File: src/rtl/intr_priority_ctrl.sv
// Fixed-priority interrupt controller with an AXI4-Lite register interface.
// Sources latch into ISR; enabled pending bits drive a registered irq and IVR.
module intr_priority_ctrl #(
    parameter int          C_S_AXI_DATA_WIDTH = 32,
    parameter int          C_S_AXI_ADDR_WIDTH = 5,
    parameter int          C_NUM_OF_INTR      = 8,
    parameter logic [31:0] C_INTR_SENSITIVITY = 32'hFFFFFFFF,
    parameter int          C_IRQ_ACTIVE_STATE = 1
) (
    input  logic                              s_axi_aclk,
    input  logic                              s_axi_aresetn,
    input  logic [C_NUM_OF_INTR-1:0]          intr,
    output logic                              irq,
    input  logic [C_S_AXI_ADDR_WIDTH-1:0]     s_axi_awaddr,
    input  logic [2:0]                        s_axi_awprot,
    input  logic                              s_axi_awvalid,
    output logic                              s_axi_awready,
    input  logic [C_S_AXI_DATA_WIDTH-1:0]     s_axi_wdata,
    input  logic [C_S_AXI_DATA_WIDTH/8-1:0]   s_axi_wstrb,
    input  logic                              s_axi_wvalid,
    output logic                              s_axi_wready,
    output logic [1:0]                        s_axi_bresp,
    output logic                              s_axi_bvalid,
    input  logic                              s_axi_bready,
    input  logic [C_S_AXI_ADDR_WIDTH-1:0]     s_axi_araddr,
    input  logic [2:0]                        s_axi_arprot,
    input  logic                              s_axi_arvalid,
    output logic                              s_axi_arready,
    output logic [C_S_AXI_DATA_WIDTH-1:0]     s_axi_rdata,
    output logic [1:0]                        s_axi_rresp,
    output logic                              s_axi_rvalid,
    input  logic                              s_axi_rready
);
    localparam int             N         = C_NUM_OF_INTR;
    localparam logic           IRQ_ON    = (C_IRQ_ACTIVE_STATE != 0);
    localparam logic [N-1:0]   EDGE_MODE = C_INTR_SENSITIVITY[N-1:0];

    typedef enum logic [1:0] {W_IDLE, W_ACK, W_RESP} w_state_t;
    typedef enum logic [1:0] {R_IDLE, R_ACK, R_DATA} r_state_t;

    w_state_t    w_state_q, w_state_d;
    r_state_t    r_state_q, r_state_d;
    logic        gier_q, gier_d;
    logic [N-1:0] ier_q, ier_d;
    logic [N-1:0] isr_q, isr_d;
    logic [N-1:0] intr_prev_q, intr_prev_d;
    logic [31:0] ivr_q, ivr_d;
    logic [31:0] rdata_q, rdata_d;
    logic        irq_q, irq_d;
    logic        awready_q, awready_d;
    logic        wready_q, wready_d;
    logic        bvalid_q, bvalid_d;
    logic        arready_q, arready_d;
    logic        rvalid_q, rvalid_d;

    logic [N-1:0] ipr;
    logic [N-1:0] intr_set;
    logic [N-1:0] isr_clr;
    logic [31:0]  reg_view [8];
    logic [31:0]  wr_val;
    logic [31:0]  clr_val;
    logic         unused_bits;

    function automatic logic [31:0] apply_strb(input logic [31:0] old_val,
                                               input logic [31:0] data,
                                               input logic [3:0]  strb);
        logic [31:0] res;
        for (int b = 0; b < 4; b++) begin
            res[8*b +: 8] = strb[b] ? data[8*b +: 8] : old_val[8*b +: 8];
        end
        return res;
    endfunction

    assign ipr      = isr_q & ier_q;
    // Edge-mode bits need a 0 in the previous sample; level-mode bits set whenever high.
    assign intr_set = intr & ~(EDGE_MODE & intr_prev_q);

    always_comb begin
        reg_view[0] = {31'b0, gier_q};
        reg_view[1] = 32'(ier_q);
        reg_view[2] = 32'(isr_q);
        reg_view[3] = 32'h0;
        reg_view[4] = 32'(ipr);
        reg_view[5] = ivr_q;
        reg_view[6] = 32'h0;
        reg_view[7] = 32'h0;
    end

    always_comb begin
        w_state_d   = w_state_q;
        r_state_d   = r_state_q;
        gier_d      = gier_q;
        ier_d       = ier_q;
        isr_clr     = '0;
        awready_d   = awready_q;
        wready_d    = wready_q;
        bvalid_d    = bvalid_q;
        arready_d   = arready_q;
        rvalid_d    = rvalid_q;
        rdata_d     = rdata_q;
        wr_val      = apply_strb(reg_view[s_axi_awaddr[4:2]], s_axi_wdata, s_axi_wstrb);
        clr_val     = apply_strb(32'h0, s_axi_wdata, s_axi_wstrb);

        case (w_state_q)
            W_IDLE: begin
                if (s_axi_awvalid && s_axi_wvalid) begin
                    awready_d = 1'b1;
                    wready_d  = 1'b1;
                    w_state_d = W_ACK;
                    case (s_axi_awaddr[4:2])
                        3'd0:    gier_d  = wr_val[0];
                        3'd1:    ier_d   = wr_val[N-1:0];
                        3'd3:    isr_clr = clr_val[N-1:0];
                        default: ;
                    endcase
                end
            end
            W_ACK: begin
                awready_d = 1'b0;
                wready_d  = 1'b0;
                bvalid_d  = 1'b1;
                w_state_d = W_RESP;
            end
            W_RESP: begin
                if (s_axi_bready) begin
                    bvalid_d  = 1'b0;
                    w_state_d = W_IDLE;
                end
            end
            default: w_state_d = W_IDLE;
        endcase

        // rdata is captured from current register state, so a same-edge write is not seen.
        case (r_state_q)
            R_IDLE: begin
                if (s_axi_arvalid) begin
                    arready_d = 1'b1;
                    rdata_d   = reg_view[s_axi_araddr[4:2]];
                    r_state_d = R_ACK;
                end
            end
            R_ACK: begin
                arready_d = 1'b0;
                rvalid_d  = 1'b1;
                r_state_d = R_DATA;
            end
            R_DATA: begin
                if (s_axi_rready) begin
                    rvalid_d  = 1'b0;
                    r_state_d = R_IDLE;
                end
            end
            default: r_state_d = R_IDLE;
        endcase

        isr_d       = (isr_q & ~isr_clr) | intr_set;
        intr_prev_d = intr;
        irq_d       = (gier_q && (|ipr)) ? IRQ_ON : ~IRQ_ON;
        ivr_d       = 32'hFFFFFFFF;
        for (int i = N - 1; i >= 0; i--) begin
            if (ipr[i]) ivr_d = 32'(i);
        end
    end

    always_ff @(posedge s_axi_aclk or negedge s_axi_aresetn) begin
        if (!s_axi_aresetn) begin
            w_state_q   <= W_IDLE;
            r_state_q   <= R_IDLE;
            gier_q      <= 1'b0;
            ier_q       <= '0;
            isr_q       <= '0;
            intr_prev_q <= '0;
            ivr_q       <= 32'hFFFFFFFF;
            rdata_q     <= 32'h0;
            irq_q       <= ~IRQ_ON;
            awready_q   <= 1'b0;
            wready_q    <= 1'b0;
            bvalid_q    <= 1'b0;
            arready_q   <= 1'b0;
            rvalid_q    <= 1'b0;
        end else begin
            w_state_q   <= w_state_d;
            r_state_q   <= r_state_d;
            gier_q      <= gier_d;
            ier_q       <= ier_d;
            isr_q       <= isr_d;
            intr_prev_q <= intr_prev_d;
            ivr_q       <= ivr_d;
            rdata_q     <= rdata_d;
            irq_q       <= irq_d;
            awready_q   <= awready_d;
            wready_q    <= wready_d;
            bvalid_q    <= bvalid_d;
            arready_q   <= arready_d;
            rvalid_q    <= rvalid_d;
        end
    end

    assign irq           = irq_q;
    assign s_axi_awready = awready_q;
    assign s_axi_wready  = wready_q;
    assign s_axi_bvalid  = bvalid_q;
    assign s_axi_bresp   = 2'b00;
    assign s_axi_arready = arready_q;
    assign s_axi_rvalid  = rvalid_q;
    assign s_axi_rresp   = 2'b00;
    assign s_axi_rdata   = rdata_q;

    assign unused_bits = ^{s_axi_awprot, s_axi_arprot, s_axi_awaddr[1:0],
                           s_axi_araddr[1:0], wr_val, clr_val};
endmodule

File: config.mk
export PLATFORM = asap7
export DESIGN_NAME = intr_priority_ctrl
export DESIGN_NICKNAME = d
export VERILOG_FILES = /design/src/rtl/intr_priority_ctrl.sv
export SDC_FILE = /design/constraint.sdc
export NUM_CORES = 1
export LEC_CHECK = 0
export ABC_AREA = 0
export CORE_MARGIN = 1.5
export CORE_UTILIZATION = 40
export CORNER = WC
export DETAILED_ROUTE_END_ITERATION = 6
export DONT_BUFFER_PORTS = 1
export GPL_TIMING_DRIVEN = 0
export PLACE_DENSITY = 0.65
export SYNTH_ARGS = -nofsm -noshare
export SYNTH_HDL_FRONTEND = slang
export SYNTH_SLANG_ARGS = --single-unit
File: constraint.sdc
# times in ps, capacitances in fF
create_clock -name s_axi_aclk -period 880 [get_ports s_axi_aclk]
set_input_delay 44 -clock s_axi_aclk [delete_from_list [all_inputs] [get_ports s_axi_aclk]]
set_output_delay 44 -clock s_axi_aclk [all_outputs]
set_load 5 [all_outputs]
==> impl_metrics.toml, run 1 <==
[yosys]
synth_area_um2 = 37.2
ys_warn_count = 1
synth_top_area_share_pct = 47.9
synthCells = 249
synthSimpleGateAreaFrac_pct = 17.5
synth_compound_area_share_pct = 22.9
synthXorXnorAreaFrac_pct = 0
synth-seq-cells = 47
synth_cell_types = 32
synth_top_area_cell = "DFFASRHQNx1"
ys_seq_area_share_pct = 47.9
yosys-top-cells-area = "DFFASRHQNx1, BUFx2, OA21x2, AO31x2, OR3x1"
synthAdderAreaFrac_pct = 0
syn_avg_cell_area_um2 = 0.149
synth_comb_area_leader = "compound AO/OA/AOI/OAI gates"

[placement]
dpl_worst_slack_ps = 499
hpwl_um = 531
place.port_buffers = 0
place_area_um2 = 41.4
gp_congestion = 0.567
place_inst = 368

[grt]
grt_pass1_vias = 2556
grt_overflow = 0
grt_max_degree = 48
gr-usage-all-layers_pct = 5.50
grt_pass1_wl_mm = 1.19

[worst_setup_path]
critical_path_required_ps = 836
worst_path_largest_cell_delay_ps = 134
worstPathMaxFanout = 24
endpoint_kind = "primary output"
cp_cell_sequence = "INVx1 -> BUFx2"
crit_type = "flop to primary output"
cp_num_buf_inv = 2
reg2reg_to = "isr_q[6]$_DFF_PN0_"
crit_family = "buffers and inverters"
cp-start-kind = "flop"
cp.arrival_ps = 418
rrSetupSlack_ps = 448
rr_worst_depth = 8
r2r-start = "w_state_q[1]$_DFFE_PN0P_"
cp_slowest_cell = "INVx1"

[timing]
clock_skew_ps = 11.0
hold_violations = 0
tns_ps = 0
worst_slew_margin_rel_pct = 16.8
min_period_ps = 462
final_max_slew_viol_count = 0
worst_slack_ps = 418
max_freq_mhz = 2170
finalCritPeriodShare_pct = 52.5
worst_pin_slew_ps = 266
setup_viol = 0
rsz0062_at_grt = "no"

[finish]
mostFrequentLayoutCell = "BUFx2"
layout_common_cells = "BUFx2, DFFASRHQNx1, TIEHIx1"
multiInputGateArea_um2 = 15.0
final_area_um2 = 48.4
final-seq-area_um2 = 17.8
n_antenna_cell = 0
fill_cells = 470
nets = 454
stdcell_count = 458
area_delta_synth_final_pct = 30.1
final_layout_size_suffix_gt1_share_pct = 44.6

[clock_network]
path_clk_slew_ps = 65
h-tree-depth = 2
cts_tree = "done"
cts_root_buf = "BUFx2"
numCtsBuffers = 5
clock-sinks = 47
clkLatencyLatePin_ps = 85
postCtsSetupBuffers = 0
cts_hold_buf = 74
cts_max_path_buffers = 2

[floorplan]
core.rowCount = 35
start_util_pct = 40.9
die_y_um = 12.6
pin_count = 109
dieArea_um2 = 160
core_um2 = 90.8
die_w_um = 12.6

[routing]
post_drt_wl_per_cell_um = 1.59
vias = 2648
totalWireLength_um = 726
drtPass1Iterations = 4
drc = 0
drtIter0Drc = 66
drtAntennaViolNets = 0
via_per_inst = 5.78

[hold_path]
min_to = "s_axi_rdata[1]$_DFFE_PN0P_"
min_path_cells = 3
holdCritStartpoint = "s_axi_araddr[2]"
hold_class = "primary input to flop"

[power_and_ir_drop]
ir_drop_v = 0.000959
leakage_nw = 491
p_per_area_mw_per_mm2 = 3270

[job]
maxCapViolations = 0

[run_status]
status = "completed"
==> cell usage after synthesis <==
cell type and instances:
AND2x2 4, AND3x1 5, AND4x1 3, AND5x2 2
AO21x1 15, AO21x2 3, AO221x1 1, AO31x2 6
AOI211x1 2, AOI21x1 11, AOI22x1 7, BUFx12f 1
BUFx2 35, BUFx3 1, BUFx6f 1, DFFASRHQNx1 47
INVx1 25, INVx2 1, INVx3 1, NAND2x1 7
NAND3x1 1, NOR2x1 13, OA211x2 1, OA21x2 14
OA22x2 4, OA31x2 1, OAI21x1 3, OR2x2 8
OR3x1 16, OR4x1 8, TIEHIx1 1, TIELOx1 1
==> stage by stage <==
stage	total power, W	util (%)	hold slack, ps
4_1_cts	0.000159	52.6	0.0514
6_report	0.000158	53.3	7.94
3_3_place_gp	0.000125	45.6	9.74
2_1_floorplan	0.000121	-	1.16
5_1_grt	0.000165	53.3	3.19
3_5_place_dp	0.000126	45.6	9.94
==> metal layers <==
layer | track usage [%] | share of wire (%) | routed length, um | up-vias
M6 | 0 | 0 | 0 | 0
M7 | 0 | 0 | 0 | -
M1 | - | - | - | 1045
M4 | 2.38 | 9.4 | 68 | 33
M5 | 1.92 | 4.7 | 34 | 0
M2 | 11.9 | 40 | 287 | 1427
M3 | 10.8 | 46 | 336 | 143
==> power breakdown <==
group	switching (W)	internal, W
logic	0.0000334	0.0000262
registers	0.0000102	0.0000608
clock network	0.0000155	0.0000117
total	0.0000591	0.0000988
==> logic make-up (layout without fill, tap and decap cells) <==
family                 Yosys count  after routing
flip-flops                      47             47
buffers and inverters           65            155
other                            2             51
AND/OR/NAND/NOR                 67             67
AO/OA/AOI/OAI                   68             68
==> registers in the layout, summed over array words and instances, names as in the netlist <==
| name | cells |
|---|---|
| s_axi_rdata | 9 |
| ier_q | 8 |
| intr_prev_q | 8 |
| isr_q | 8 |
| ivr_q | 4 |
| r_state_q | 2 |
| w_state_q | 2 |
| gier_q | 1 |
| irq | 1 |
| s_axi_arready | 1 |
| s_axi_bvalid | 1 |
| s_axi_rvalid | 1 |
| s_axi_wready | 1 |
==> area by class of cell <==
class	count	area share (%)
sequential	47	36.8
multi-input combinational	135	31.0
timing repair buffer	82	12.8
buffer	38	6.30
tie	51	4.61
tap	70	4.22
inverter	27	2.53
clock buffer	7	1.54
clock inverter	1	0.151
==> worst max-delay path by stage <==
stage / start / to / cells past startpoint
after floorplan: w_state_q[1]$_DFFE_PN0P_ / ier_q[5]$_DFFE_PN0P_ / 6
after global placement: r_state_q[1]$_DFFE_PN0P_ / s_axi_rdata[4]$_DFFE_PN0P_ / 6
after detailed placement: r_state_q[1]$_DFFE_PN0P_ / s_axi_rdata[4]$_DFFE_PN0P_ / 6
after CTS: s_axi_rdata[30]$_DFFE_PN0P_ / s_axi_rdata[30] / 2
after global routing: s_axi_rdata[30]$_DFFE_PN0P_ / s_axi_rdata[30] / 2
final: s_axi_rdata[30]$_DFFE_PN0P_ / s_axi_rdata[30] / 2
==> worst min-delay path: stages <==
cell and delay, ps:
OR3x1 30, OA21x2 38, AOI22x1 14
Note: power is estimated with default switching activity, not from simulation.
==> run 2, diff against run 1 <==
- PLACE_DENSITY: 0.65 -> 0.67
- clock period: 880 -> 405 ps (I/O delays scaled with it)
==> impl_metrics.toml, run 2 (synthesis results as in run 1) <==
[run_status]
status = "completed"

[timing]
worst_pin_slew_ps = 139
tns_ps = 0
max_freq_mhz = 2590
min_period_ps = 386
setup_viol = 0
worst_slew_margin_rel_pct = 56.7
rsz0062_at_grt = "no"
finalCritPeriodShare_pct = 95.2
clock_skew_ps = 9.51
fin_worst_hold_slack_ps = 6.20
final_max_slew_viol_count = 0
hold_violations = 0

[placement]
gp_congestion = 0.530
hpwl_um = 529
place.port_buffers = 0
place_inst = 368

[routing]
via_per_inst = 5.68
drtAntennaViolNets = 0
drtIter0Drc = 31
drc = 0
post_drt_wl_per_cell_um = 1.55
vias = 2709
drtPass1Iterations = 4
totalWireLength_um = 739

[clock_network]
cts_root_buf = "BUFx2"
path_clk_slew_ps = 68
postCtsSetupBuffers = 0
h-tree-depth = 2
cts_tree = "done"
numCtsBuffers = 5
clock-sinks = 47
cts_max_path_buffers = 2
clkLatencyLatePin_ps = 84

[worst_setup_path]
r2r-start = "r_state_q[1]$_DFFE_PN0P_"
reg2reg_to = "s_axi_rdata[4]$_DFFE_PN0P_"
crit_type = "flop to flop"
cp-start-kind = "flop"
rr_worst_depth = 6
endpoint_kind = "flop"
cp.arrival_ps = 443
critical_path_required_ps = 463
rrSetupSlack_ps = 19
worstPathMaxFanout = 10

[grt]
grt_pass1_vias = 2621
grt_overflow = 0
grt_pass1_wl_mm = 1.22
gr-usage-all-layers_pct = 5.61
grt_max_degree = 48

[hold_path]
min_to = "s_axi_rdata[30]$_DFFE_PN0P_"
holdCritStartpoint = "s_axi_araddr[3]"
hold_class = "primary input to flop"
min_path_cells = 4

[finish]
area_delta_synth_final_pct = 33.6
mostFrequentLayoutCell = "BUFx2"
layout_common_cells = "BUFx2, DFFASRHQNx1, TIEHIx1"
final_layout_size_suffix_gt1_share_pct = 47.4
largest_reg_flops = 9
n_antenna_cell = 0
nets = 473
stdcell_count = 477

[floorplan]
core_um2 = 90.8
start_util_pct = 40.9
dieArea_um2 = 160
core.rowCount = 35
die_y_um = 12.6
pin_count = 109
die_w_um = 12.6

[power_and_ir_drop]
ir_drop_v = 0.00245
p_total_w = 0.000346
leakage_nw = 505
p_per_area_mw_per_mm2 = 6970

[job]
maxCapViolations = 0
run 2: power breakdown:
group | leakage (nW) | internal (W) | switching [W]
logic | 373 | 0.0000615 | 0.0000748
clock network | 11.3 | 0.0000210 | 0.0000339
registers | 121 | 0.000132 | 0.0000222
run 2: repair_timing:
action / in CTS / in global routing
hold buffers: 96 / 5
endpoints found under the hold margin: 88 / 5
cloned: 0 / 0
setup endpoints to repair: 23 / 1
run 2: cell type report:
class                      count  area (um2)
fill                         483        41.2
clock inverter                 1      0.0875
tie                           51        2.23
timing repair buffer         101        7.54
buffer                        38        3.05
clock buffer                   7       0.642
sequential                    47        17.8
multi-input combinational    135        15.0
tap                           70        2.04
inverter                      27        1.25
run 2: stage by stage:
| step | worst slack [ps] | instance area, um2 | utilization (%) |
|---|---|---|---|
| after floorplan | 44.1 | 39.3 | - |
| after global placement | 28.0 | 41.4 | 45.6 |
| after detailed placement | 26.1 | 41.4 | 45.6 |
| after CTS | 11.4 | 49.3 | 54.3 |
| after global routing | 3.54 | 49.7 | 54.7 |
| final | 19.4 | 49.7 | 54.7 |
run 2: how the worst max path moves through the flow:
| stage | start | cells past startpoint | slack (ps) | endpoint |
|---|---|---|---|---|
| after global placement | r_state_q[1]$_DFFE_PN0P_ | 6 | 28 | s_axi_rdata[4]$_DFFE_PN0P_ |
| after CTS | r_state_q[1]$_DFFE_PN0P_ | 6 | 11 | s_axi_rdata[4]$_DFFE_PN0P_ |
| after detailed placement | r_state_q[1]$_DFFE_PN0P_ | 6 | 26 | s_axi_rdata[4]$_DFFE_PN0P_ |
| after global routing | r_state_q[1]$_DFFE_PN0P_ | 6 | 4 | s_axi_rdata[4]$_DFFE_PN0P_ |
| final | r_state_q[1]$_DFFE_PN0P_ | 6 | 19 | s_axi_rdata[4]$_DFFE_PN0P_ |
| after floorplan | w_state_q[1]$_DFFE_PN0P_ | 6 | 44 | ier_q[5]$_DFFE_PN0P_ |
run 2: layer usage:
| layer | global-route usage [%] | routed length (um) | part of all wire (%) | vias to the layer above |
|---|---|---|---|---|
| M7 | 0 | 0 | 0 | - |
| M6 | 0 | 0 | 0 | 0 |
| M5 | 1.84 | 30 | 4.1 | 0 |
| M4 | 2.41 | 68 | 9.2 | 29 |
| M3 | 10.9 | 344 | 47 | 155 |
| M2 | 12.3 | 295 | 40 | 1442 |
| M1 | - | - | - | 1083 |
run 2: worst max-delay path: stages, from the launching register on:
cell	delay, ps
DFFASRHQNx1	116
INVx1	26
OR3x1	45
BUFx2	61
INVx4	35
OR2x2	36
OA31x2	39
==> run 3, diff against run 2 <==
- CORE_UTILIZATION: 40 -> 55
- PLACE_DENSITY: 0.67 -> 0.84
==> impl_metrics.toml, run 3 (synthesis results as in run 1) <==
[job]
maxCapViolations = 0

[finish]
mostFrequentLayoutCell = "BUFx2"
stdcell_count = 460
nets = 466
final_util_pct = 73.5
area_delta_synth_final_pct = 31.4
final_layout_size_suffix_gt1_share_pct = 46.5
largest_reg_flops = 9
n_antenna_cell = 0
layout_common_cells = "BUFx2, DFFASRHQNx1, TIEHIx1"

[grt]
grt_max_degree = 48
grt_pass1_vias = 2734
grt_overflow = 0
gr-usage-all-layers_pct = 7.82
grt_pass1_wl_mm = 1.28

[placement]
place_inst = 358
dpl_worst_slack_ps = 27.3
hpwl_um = 519
gp_congestion = 0.521
place.port_buffers = 0

[clock_network]
clkLatencyLatePin_ps = 82
path_clk_slew_ps = 63
cts_root_buf = "BUFx2"
cts_tree = "done"
numCtsBuffers = 5
h-tree-depth = 2
clock-sinks = 47
cts_max_path_buffers = 2

[routing]
vias = 2748
drtPass1Iterations = 4
via_per_inst = 5.97
dr_wl_m3_um = 402
drc = 0
drtAntennaViolNets = 0
totalWireLength_um = 771
drtIter0Drc = 59
post_drt_wl_per_cell_um = 1.68
wl_m2_um = 257
wl_m4_um = 75

[timing]
clock_skew_ps = 8.08
tns_ps = 0
setup_viol = 0
hold_violations = 0
max_freq_mhz = 2560
worst_slack_ps = 15.1
worst_slew_margin_rel_pct = 56.3
rsz0062_at_grt = "no"
finalCritPeriodShare_pct = 96.3
worst_pin_slew_ps = 140
final_max_slew_viol_count = 0
min_period_ps = 390

[worst_setup_path]
crit_family = "buffers and inverters"
cp-start-kind = "flop"
cp_num_buf_inv = 3
cp_cell_sequence = "INVx1 -> OR3x1 -> BUFx2 -> INVx3 -> OR2x2 -> OA31x2"
path_depth = 6
crit_type = "flop to flop"
cp.arrival_ps = 449
endpoint_kind = "flop"
critical_path_required_ps = 464
worst_path_largest_cell_delay_ps = 115
rr_worst_depth = 6
worstPathMaxFanout = 10
cp_slowest_cell = "DFFASRHQNx1"

[power_and_ir_drop]
internal_power_w = 0.000217
ir_drop_v = 0.00188
leakage_nw = 498
p_sw_share_pct = 37.4
p_per_area_mw_per_mm2 = 7100
seqPwrFrac_pct = 44.6
power_frac_comb_pct = 39.0
power_switching_w = 0.000130
power_frac_clock_pct = 16.4

[floorplan]
die_w_um = 11.2
core_um2 = 66.5
dieArea_um2 = 126
pin_count = 109
start_util_pct = 55.9
die_y_um = 11.2
core.rowCount = 30

[hold_path]
hold_class = "primary input to flop"
min_path_cells = 4

[run_status]
status = "completed"
[run 3: cell count changes in the layout (fill, tap and decap cells not counted), sizes merged]
cell	change
BUF	-6
INV	-1
[run 3: through the flow]
step	power [W]	hold slack (ps)	instance area [um2]
6_report	0.000347	1.67	48.9
4_1_cts	0.000347	1.21	48.9
2_1_floorplan	0.000263	-22.6	39.3
3_3_place_gp	0.000271	-15.8	41.1
5_1_grt	0.000360	2.05	48.9
3_5_place_dp	0.000273	-17.4	41.1
[run 3: timing repair]
item / in CTS / in global routing
hold endpoints to repair: 88 / 0
endpoints found under the setup margin: 23 / 0
hold buffers: 94 / 0
setup buffers: 0 / 0
[run 3: worst min-delay path, delay by kind of cell]
kind                   cells  cell delay [ps]
buffers and inverters      2               55
AO/OA/AOI/OAI              1               23
AND/OR/NAND/NOR            1               20
[run 3: routing by layer]
metal | GRT usage [%] | vias to the layer above | share of wire (%)
M4 | 3.02 | 40 | 9.7
M3 | 17.1 | 155 | 52
M5 | 2.42 | 2 | 4.5
M2 | 15.3 | 1482 | 33
M6 | 0 | 0 | 0
M7 | 0 | - | 0
M1 | - | 1069 | -
[run 3: area by class of cell]
class	count	area (um2)
Clock buffer	8	0.787
Tap cell	60	1.75
Tie cell	51	2.23
Inverter	27	1.24
Sequential cell	47	17.8
Buffer	38	3.05
Fill cell	326	17.6
Timing Repair Buffer	94	7.00
Multi-Input combinational cell	135	15.0
[run 3: worst paths after layout]
kind                                            startpoint                         end  slack [ps]
worst max-delay path              r_state_q[1]$_DFFE_PN0P_  s_axi_rdata[4]$_DFFE_PN0P_          15
worst min-delay path                         s_axi_arvalid  s_axi_rdata[1]$_DFFE_PN0P_           2
worst max register to register    r_state_q[1]$_DFFE_PN0P_  s_axi_rdata[4]$_DFFE_PN0P_          15
worst min register to register  s_axi_rdata[1]$_DFFE_PN0P_  s_axi_rdata[1]$_DFFE_PN0P_          82
max in group asynchronous                    s_axi_aresetn          ivr_q[2]$_DFF_PN1_         309
min in group asynchronous                    s_axi_aresetn        ier_q[0]$_DFFE_PN0P_          21
[run 3: power groups by stage]
stage | Clock (W) | Combinational, W | Sequential (W)
after floorplan | 0 | 0.000108 | 0.000154
after global placement | 0 | 0.000114 | 0.000157
after detailed placement | 0 | 0.000115 | 0.000158
after CTS | 0.0000573 | 0.000135 | 0.000155
after global routing | 0.0000603 | 0.000143 | 0.000157
final | 0.0000570 | 0.000135 | 0.000155
